## src/rtl/sad_pe_acc.sv

```systemverilog
// Windowed sum-of-absolute-differences processing element with a saturating accumulator.
// Optional result saturation flag output res_sat, enabled by defining SAD_SAT_FLAG_EN.
module sad_pe_acc #(
    parameter int DATA_W    = 8,
    parameter int WIN_LEN   = 16,
    parameter int ACC_W     = 12,
    parameter int THRESHOLD = 500
) (
    input  logic              clk,
    input  logic              rst,
    input  logic              in_valid,
    output logic              in_ready,
    input  logic [DATA_W-1:0] in_t,
    input  logic [DATA_W-1:0] in_i,
    output logic              res_valid,
    input  logic              res_ready,
    output logic [ACC_W-1:0]  res_sad
`ifdef SAD_SAT_FLAG_EN
    ,
    output logic              res_sat
`endif
);

    localparam int SUM_W = ACC_W + 1;
    localparam int CNT_W = (WIN_LEN > 2) ? $clog2(WIN_LEN) : 1;
    localparam logic [CNT_W-1:0] CNT_LAST = CNT_W'(WIN_LEN - 1);
    localparam logic [SUM_W-1:0] THRESH_X = SUM_W'(THRESHOLD);

    typedef enum logic {ST_ACC, ST_DONE} state_t;

    state_t             state_q, state_d;
    logic [ACC_W-1:0]   acc_q, acc_d;
    logic [CNT_W-1:0]   cnt_q, cnt_d;
    logic [ACC_W-1:0]   res_sad_q, res_sad_d;
    logic [DATA_W-1:0]  diff;
    logic [SUM_W-1:0]   sum;
    logic [ACC_W-1:0]   sum_clamped;
    logic               accept;
    logic               win_last;
`ifdef SAD_SAT_FLAG_EN
    logic               sat_seen_q, sat_seen_d;
    logic               res_sat_q, res_sat_d;
    logic               sum_hit;
`endif

    function automatic logic [DATA_W-1:0] abs_diff(input logic [DATA_W-1:0] a,
                                                   input logic [DATA_W-1:0] b);
        return (a >= b) ? (a - b) : (b - a);
    endfunction

    function automatic logic [ACC_W-1:0] clamp_sum(input logic [SUM_W-1:0] s);
        return (s < THRESH_X) ? s[ACC_W-1:0] : THRESH_X[ACC_W-1:0];
    endfunction

    // State register
    always_ff @(posedge clk) begin
        if (rst) begin
            state_q <= ST_ACC;
        end else begin
            state_q <= state_d;
        end
    end

    assign accept   = in_valid && (state_q == ST_ACC);
    assign win_last = accept && (cnt_q == CNT_LAST);

    // Next-state logic
    always_comb begin
        state_d = state_q;
        case (state_q)
            ST_ACC:  if (win_last) state_d = ST_DONE;
            ST_DONE: if (res_ready) state_d = ST_ACC;
            default: state_d = ST_ACC;
        endcase
    end

    // Output decode: both handshakes depend on state only
    always_comb begin
        in_ready  = (state_q == ST_ACC);
        res_valid = (state_q == ST_DONE);
    end

    // Datapath: sum is one bit wider than acc so the clamp compare never wraps
    always_comb begin
        diff        = abs_diff(in_t, in_i);
        sum         = SUM_W'(acc_q) + SUM_W'(diff);
        sum_clamped = clamp_sum(sum);
        acc_d       = acc_q;
        cnt_d       = cnt_q;
        res_sad_d   = res_sad_q;
`ifdef SAD_SAT_FLAG_EN
        sum_hit     = (sum >= THRESH_X);
        sat_seen_d  = sat_seen_q;
        res_sat_d   = res_sat_q;
`endif
        if (accept) begin
            acc_d = sum_clamped;
            cnt_d = win_last ? '0 : cnt_q + CNT_W'(1);
`ifdef SAD_SAT_FLAG_EN
            sat_seen_d = win_last ? 1'b0 : (sat_seen_q | sum_hit);
`endif
        end
        if (win_last) begin
            res_sad_d = sum_clamped;
`ifdef SAD_SAT_FLAG_EN
            res_sat_d = sat_seen_q | sum_hit;
`endif
        end
        if ((state_q == ST_DONE) && res_ready) begin
            acc_d = '0;
        end
    end

    always_ff @(posedge clk) begin
        if (rst) begin
            acc_q      <= '0;
            cnt_q      <= '0;
            res_sad_q  <= '0;
`ifdef SAD_SAT_FLAG_EN
            sat_seen_q <= 1'b0;
            res_sat_q  <= 1'b0;
`endif
        end else begin
            acc_q      <= acc_d;
            cnt_q      <= cnt_d;
            res_sad_q  <= res_sad_d;
`ifdef SAD_SAT_FLAG_EN
            sat_seen_q <= sat_seen_d;
            res_sat_q  <= res_sat_d;
`endif
        end
    end

    assign res_sad = res_sad_q;
`ifdef SAD_SAT_FLAG_EN
    assign res_sat = res_sat_q;
`endif

endmodule

```

## config.mk

```make
export PLATFORM = ihp-sg13g2
export DESIGN_NAME = sad_pe_acc
export DESIGN_NICKNAME = d
export VERILOG_FILES = /design/src/rtl/sad_pe_acc.sv
export SDC_FILE = /design/constraint.sdc
export NUM_CORES = 1
export LEC_CHECK = 0
export ABC_AREA = 1
export BUFFER_PORTS_ARGS = -buffer_cell sg13g2_buf_4
export CORE_MARGIN = 24
export CORE_UTILIZATION = 35
export DETAILED_ROUTE_END_ITERATION = 6
export PLACE_DENSITY = 0.68
export SLEW_MARGIN = 20
export SYNTH_ARGS = -nofsm -noshare
export SYNTH_HDL_FRONTEND = slang
export SYNTH_SLANG_ARGS = --single-unit
```

## constraint.sdc

```tcl
create_clock -name clk -period 2.5 [get_ports clk]
set_clock_uncertainty 0.2 [all_clocks]
set_input_delay 0.375 -clock clk [delete_from_list [all_inputs] [get_ports clk]]
set_output_delay 0.375 -clock clk [all_outputs]
set_load 0.01 [all_outputs]
```

**Yosys cells after proc, flatten, opt, wreduce, memory -nomap -nowiden**

Cells that the tools add are included.

- Order comparisons: 2
- Eq/ne operators: 1
- Bitwise gates (word level): 1
- Add/subtract/negate cells: 4
- Reductions and logical operators: 4
- Multiplexer cells: 6

Operators with widths:

| cell | count |
|---|---|
| $sub 8x8->8 | 2 |
| $add 12x8->13 | 1 |
| $lt 13x9->1 const B | 1 |
| $mux 12 | 1 |
| $ge 8x8->1 | 1 |
| $mux 8 | 1 |
| $add 4x1->4 const B | 1 |
| $eq 4x4->1 const B | 1 |
| $mux 4 | 1 |
| $logic_and 1x1->1 | 3 |
| $mux 1 | 2 |
| $pmux 1 s2 | 1 |
| $reduce_or 2->1 | 1 |
| $not 1->1 | 1 |

- Logic and storage cells: 22
- Bits in registers: 29
- Output and inout bits: 14
- Bits of input ports: 20

**Longest topological paths before layout**

Gate-level depths: netlist of run 1.

- Depth in word-level cells: 5
- Mapped depth: 27

**Least setup slack after synthesis of run 1**

Ideal clock, no wire load.

- Path type: input to register
- Start: input in_i[4]
- End: register acc_q[2]
- Stages on the path: 26
- Library setup time: 120 ps
- Path slack: 8 ps
- Buffers on the path: 1
- Arrival: 2,173 ps
- Cell sequence: inv_4 -> nand2_2 -> inv_4 -> nor2_2 -> nor2b_2 -> nand2_2 -> nand3_1 -> nand3_1 -> nand2_2 -> buf_8 -> nand2_2 -> o21ai_1 -> xnor2_1 -> xnor2_1 -> nand2_1 -> nand2_2 -> nand2_2 -> nand3_1 -> nand3_1 -> nand2_1 -> nand2_2 -> nand2_2 -> nand3_1 -> nand3_1 -> nor2b_1 -> nor2b_1

- Word-level cells in the longest chain between the ends: 5

RTL lines:

| element | RTL line | text |
|---|---|---|
| start: declaration | 14 | `input logic [DATA_W-1:0] in_i,` |
| $sub 8x8->8 or $ge 8x8->1 (tied branches) | 48 | `return (a >= b) ? (a - b) : (b - a);` |
| $mux 8 * | 48 |  |
| $add 12x8->13 * | 86 | `sum = SUM_W'(acc_q) + SUM_W'(diff);` |
| $lt 13x9->1 | 52 | `return (s < THRESH_X) ? s[ACC_W-1:0] : THRESH_X[ACC_W-1:0];` |
| $mux 12 * | 52 |  |
| end signal: assignment | 116 | `acc_q <= '0;` |
| end signal: assignment | 124 | `acc_q <= acc_d;` |
| end: declaration | 32 | `logic [ACC_W-1:0] acc_q, acc_d;` |

Mark *: on every way between the ends. The rest lies on a longest branch, timed or not.
A chain may end at the register's enable or synchronous reset.

**Worst setup path after layout of run 1**

- Start: input in_t[5]
- End: register acc_q[2]

- Word-level cells in the longest chain between the ends: 5

RTL lines:

| element | RTL line | text |
|---|---|---|
| start: declaration | 13 | `input logic [DATA_W-1:0] in_t,` |
| $sub 8x8->8 or $ge 8x8->1 (tied branches) | 48 |  |
| $mux 8 * | 48 |  |
| $add 12x8->13 * | 86 |  |
| $lt 13x9->1 | 52 |  |
| $mux 12 * | 52 |  |

Marked as above.

==> results of run 1 <==
critical path: stages:
cell	delay, ns
buf_4	0.07
inv_2	0.03
nand2_1	0.08
nand2_2	0.09
nor2b_2	0.08
nand2_2	0.06
nand3_1	0.04
nand3_1	0.11
nand2_2	0.11
nand2_2	0.06
o21ai_1	0.05
xor2_1	0.18
nor2_2	0.07
o21ai_1	0.12
nand2_1	0.08
nand2_2	0.04
nand2_2	0.05
nand3_1	0.05
nand3_1	0.14
nand3_1	0.09
nand2_1	0.06
nand3_1	0.04
buf_4	0.10
nand3_1	0.12
nor2b_1	0.10
nor2b_1	0.04
sequential cells by signal, summed over array words and instances (netlist names):
name       flops
acc_q          9
res_sad        9
cnt_q          4
res_valid      1
final cells by class:
type                            instances  area (um^2)
Fill cell                             549         4160
Multi-Input combinational cell        194         1830
Sequential cell                        23         1130
Timing Repair Buffer                  106         1050
Inverter                               45          274
Tie cell                               26          189
Clock buffer                            5         72.6
Clock inverter                          1         5.44
stage by stage:
| stage | TNS [ns] | hold WS (ns) |
|---|---|---|
| 6_report | -0.266 | 0.0964 |
| 5_1_grt | -4.21 | 0.119 |
| 4_1_cts | -0.00365 | 0.0975 |
| 3_5_place_dp | -3.00 | 0.0867 |
| 3_3_place_gp | -2.21 | 0.0813 |
| 2_1_floorplan | 0 | 0.0685 |
Yosys cell counts (all sizes together):
cell	n	area share, %
xnor2	10	4.5
nor2b	13	3.7
tielo	1	0.22
o21ai	24	6.7
nand2b	8	2.2
buf	8	2.3
inv	45	8.0
nor3	3	0.84
nand3	23	6.4
nand2	59	15
a21oi	23	6.4
dfrbpq	23	35
tiehi	1	0.22
or2	1	0.28
xor2	5	2.2
a221oi	1	0.45
nor2	23	5.6
a21o	1	0.39
worst paths after layout:
check / start / to
worst max-delay path: in_t[5] / acc_q[2]
worst min-delay path: res_sad[4] / res_sad[4]
worst max register to register: acc_q[0] / acc_q[2]
worst min register to register: res_sad[4] / res_sad[4]
cell families after synthesis:
logic type      count (synthesis)  share of synthesized area, %
xor+xnor                       15                          6.70
other cells                     2                         0.447
buf+inv                        53                          10.3
simple gates                  130                          33.9
compound gates                 49                          14.0
flops                          23                          34.7
metal layers:
layer | part of all wire [%] | global-route usage [%]
Metal5 | 0 | 0
Metal4 | 1.3 | 0
Metal3 | 39 | 6.18
Metal2 | 59 | 10.9
power by group through the flow:
stage                     combinational, mW  sequential, mW  clock [mW]
after global placement                0.349           0.544           0
final                                 0.388           0.538       0.153
after floorplan                       0.239           0.540           0
after global routing                  0.435           0.540       0.174
after CTS                             0.362           0.538       0.157
after detailed placement              0.353           0.544           0
timing repair:
item	CTS	global route
setup buffers	9	15
setup endpoints to repair	1	18
endpoints found under the hold margin	0	0
pin swaps	4	9
gates resized for setup	0	24
==> impl_metrics.yaml, run 1 <==
route:
  wl_per_cell_um: 16.6
  dr_wl_metal3_um: 2610
  wl_metal2_um: 3950
  ant_nets: 0
  drtIter0Drc: 79
  routed_via_density: 4.83
  routed-via-count: 1930
  dr.pass1.iters: 4
  remaining_drc_errors: 0
  drt_wl_total_um: 6650
  route.metal4.wl_um: 86
placed_design:
  io_buffers: 30
  post-place-cells: 370
  gp_congestion: 0.462
  post_dp_cell_area_mm2: 0.00418
  dpl.hpwl_um: 5310
  dpl_worst_slack_ns: -0.224
clock_tree:
  cts.sinks: 23
  cts_tree: "built"
  cts_buffers: 5
  clkSlewWorstSetupHoldPaths_ns: 0.04
  cts.path.max_buffers: 2
  hold_buffers: 0
  clk_latency_ns: 0.19
  htree_levels: 2
  root_buffer: "buf_4"
global_routing:
  grt_max_degree: 9
  grt_pass1_wl_um: 10200
  grtUsageTotal_pct: 4.14
  grt_overflow: 0
  antenna_found_initial: 0
  grt_pass1_vias: 1829
synth:
  seq_area_frac_synth_pct: 34.7
  avgSynthCellArea_um2: 11.9
  syn_inst: 272
  ys_ff_latch: 23
  yosys_warnings: 1
  synthDistinctLibCells: 24
  syn_area_mm2: 0.00325
min_path:
  hp-class: "flop to flop"
  hold_depth: 2
power:
  leakagePower_nw: 280
  clkPwrFrac_pct: 14.2
  ir_worst_vdd_mv: 2.57
  switching_share_pct: 27.1
  combPwrFrac_pct: 36.0
  seqPwrFrac_pct: 49.8
  p_switching_mw: 0.292
  p_total_mw: 1.08
  internal-power_mw: 0.786
  power.density_mw_per_mm2: 237
floorplan:
  num_rows: 24
  core_area_mm2: 0.00871
  num_tap_cells: 0
  fp.dieH_um: 144
  start_util_pct: 37.3
  dieWidth_um: 144
  die-area_mm2: 0.0208
  pin_count: 34
finish:
  drive_gt1_share_pct: 20.5
  final_common_cell: "buf_1"
  fin_util_pct: 52.3
  nets: 421
  syn_to_final_growth_pct: 40.1
  fin_area_mm2: 0.00455
  num_antenna_cells: 0
  final-instance-count-excl-fill: 400
  final_cell_mix: "71 x buf_1, 38 x inv_1, 36 x nand2_1"
timing:
  clock.fmax_ghz: 0.392
  rsz0062_at_grt: "true"
  fin_ws_ns: -0.0485
  drv_fanout: 0
  setup_viol_count_final: 11
  worstMarginPinSlew_ns: 0.343
  final-hold-violation-count: 0
  fin_crit_sh_pct: 102
  period_needed_ns: 2.55
  final-max-slew-violation-count: 0
  slew_headroom_pct: 86.3
setup_path:
  cp.arrival_ns: 2.43
  worstSetupEndpointType: "flop"
  r2r_cells: 15
  worstSetupPathType: "primary input to flop"
  crit_fanout: 7
  critPathRequiredTime_ns: 2.38
  cp-start-kind: "primary input"
  r2r_setup_slack_ns: 0.69
status:
  status: "finished with violations"
  violations: "negative setup slack"
job:
  cap_viol_max_count: 0
Note: power is estimated with default switching activity, not from simulation.
==> run 2, diff against run 1 <==
--- a/config.mk
+++ b/config.mk
@@ -10,7 +10,7 @@
 export CORE_MARGIN = 24
 export CORE_UTILIZATION = 35
 export DETAILED_ROUTE_END_ITERATION = 6
-export PLACE_DENSITY = 0.68
+export PLACE_DENSITY_LB_ADDON = 0.3
 export SLEW_MARGIN = 20
 export SYNTH_ARGS = -nofsm -noshare
 export SYNTH_HDL_FRONTEND = slang
==> run 2 against run 1 <==
The flow still finishes with violations (negative setup slack). Via count grew 0.31%. Flip-flop and latch count did not move. Critical path depth is 2 higher. Worst setup slack worse by 0.050 ns. Non-clock buffer count up 2. Die area unchanged. Sequential share of layout area fell by 0.29 points. Combinational power rose by 6.7%. First-iteration DRC count increased by 8.9%. Clock power about the same. Highest routed layer unchanged.
==> impl_metrics.yaml, run 2 (synthesized netlist as in run 1, its figures left out) <==
status:
  status: "finished with violations"
  violations: "negative setup slack"
clock_tree:
  clkSlewWorstSetupHoldPaths_ns: 0.04
  htree_levels: 2
  clk_latency_ns: 0.19
  cts_tree: "built"
  root_buffer: "buf_4"
  cts_buffers: 5
  cts.sinks: 23
  cts.path.max_buffers: 2
setup_path:
  crit_path_start: "in_i[2]"
  crit_fanout: 6
  cp-start-kind: "primary input"
  worstSetupPathType: "primary input to flop"
  cp.arrival_ns: 2.47
  critPathRequiredTime_ns: 2.37
  r2r-start: "res_valid"
  r2r_end: "res_sad[1]"
  r2r_cells: 10
  r2r_setup_slack_ns: 0.69
  worstSetupEndpointType: "flop"
floorplan:
  pin_count: 34
  start_util_pct: 37.3
  core_area_mm2: 0.00871
  num_tap_cells: 0
  die-area_mm2: 0.0208
  fp.dieH_um: 144
  num_rows: 24
  dieWidth_um: 144
route:
  drtIter0Drc: 86
  dr.pass1.iters: 4
  remaining_drc_errors: 0
  drt_wl_total_um: 6500
  wl_per_cell_um: 16.2
  routed-via-count: 1936
  ant_nets: 0
  routed_via_density: 4.82
placed_design:
  dpl.hpwl_um: 5410
  gp_congestion: 0.464
  post-place-cells: 372
  dpl_worst_slack_ns: -0.252
  post_dp_cell_area_mm2: 0.00419
  io_buffers: 30
timing:
  slew_headroom_pct: 87.0
  worstMarginPinSlew_ns: 0.326
  fin_crit_sh_pct: 104
  holdWs_ns: 0.0922
  final-max-slew-violation-count: 0
  final-hold-violation-count: 0
  drv_fanout: 0
  clock.fmax_ghz: 0.385
  setup_viol_count_final: 16
  period_needed_ns: 2.60
  rsz0062_at_grt: "true"
  fin_ws_ns: -0.0985
global_routing:
  grtUsageTotal_pct: 4.31
  grt_overflow: 0
  grt_max_degree: 9
  antenna_found_initial: 0
  grt_pass1_vias: 1972
  grt_pass1_wl_um: 10800
finish:
  final_common_cell: "buf_1"
  fin_area_mm2: 0.00461
  final_cell_mix: "71 x buf_1, 37 x inv_1, 36 x nand2_1"
  final-instance-count-excl-fill: 402
  nets: 423
  drive_gt1_share_pct: 22.1
  syn_to_final_growth_pct: 41.8
  num_antenna_cells: 0
power:
  leakagePower_nw: 281
  ir_worst_vdd_mv: 4.19
  p_total_mw: 1.10
  power.density_mw_per_mm2: 240
min_path:
  hp-class: "flop to flop"
  worstHoldStart: "cnt_q[3]"
  hold_depth: 2
  hold_path_end: "cnt_q[3]"
job:
  cap_viol_max_count: 0
[run 2: changes by cell type in the layout (fill, tap and decap cells not counted), sizes merged]
| cell | change |
|---|---|
| buf | +2 |
[run 2: worst max path at each step]
| stage | to | slack (ns) | cells after the start |
|---|---|---|---|
| after floorplan | acc_q[2] | 0.008 | 26 |
| after global placement | acc_q[2] | -0.18 | 23 |
| after detailed placement | res_sad[7] | -0.25 | 25 |
| after CTS | acc_q[2] | -0.02 | 29 |
| after global routing | acc_q[2] | -0.31 | 28 |
| final | acc_q[2] | -0.1 | 28 |
[run 2: timing repair]
action,CTS,global route
cloned,0,0
endpoints found under the setup margin,15,18
setup buffers,21,5
hold buffers,0,0
gates resized for setup,10,20
pin swaps,7,12
[run 2: final cells by class]
| type | count | area (um^2) |
|---|---|---|
| clock inverters | 1 | 5.44 |
| repair buffers | 108 | 1090 |
| multi-input cells | 194 | 1850 |
| tie cells | 26 | 189 |
| flip-flops and latches | 23 | 1130 |
| fillers | 522 | 4100 |
| clock buffers | 5 | 72.6 |
| inverters | 45 | 269 |
[run 2: where the power goes]
| part | switching, mW | total (mW) | internal (mW) |
|---|---|---|---|
| clock | 0.0768 | 0.152 | 0.0749 |
| combinational | 0.212 | 0.414 | 0.202 |
| sequential | 0.0112 | 0.538 | 0.527 |
[run 2: critical path, stage by stage]
cell	delay [ns]
buf_4	0.06
inv_2	0.03
nand2_2	0.06
nand2_2	0.05
nor2_2	0.04
nand2_2	0.03
nand2_2	0.05
nand2_2	0.04
nand3_1	0.07
nand3_1	0.08
nand2_2	0.10
buf_1	0.09
o21ai_1	0.12
xor2_1	0.18
nor2_2	0.06
o21ai_1	0.11
nand2_1	0.08
nand2_2	0.04
nand2_2	0.05
nand3_1	0.06
nand3_1	0.14
nand3_1	0.09
nand2_1	0.06
nand3_1	0.05
buf_4	0.10
nand3_1	0.11
nor2b_1	0.09
nor2b_1	0.04
[run 2: metrics by stage]
stage / TNS (ns) / util, %
floorplan: 0 / -
global placement: -2.19 / 48.1
detailed placement: -3.67 / 48.1
CTS: -0.0518 / 51.5
global route: -4.48 / 52.9
finish: -1.03 / 52.9
[run 2: per-layer routing]
layer   track usage, %  wire (um)  vias to the layer above  share of wire, %
Metal1               -          -                     1103                 -
Metal4               0        161                        0               2.5
Metal2            11.2       3750                      808                58
Metal3            6.58       2590                       25                40
Metal5               0          0                        -                 0
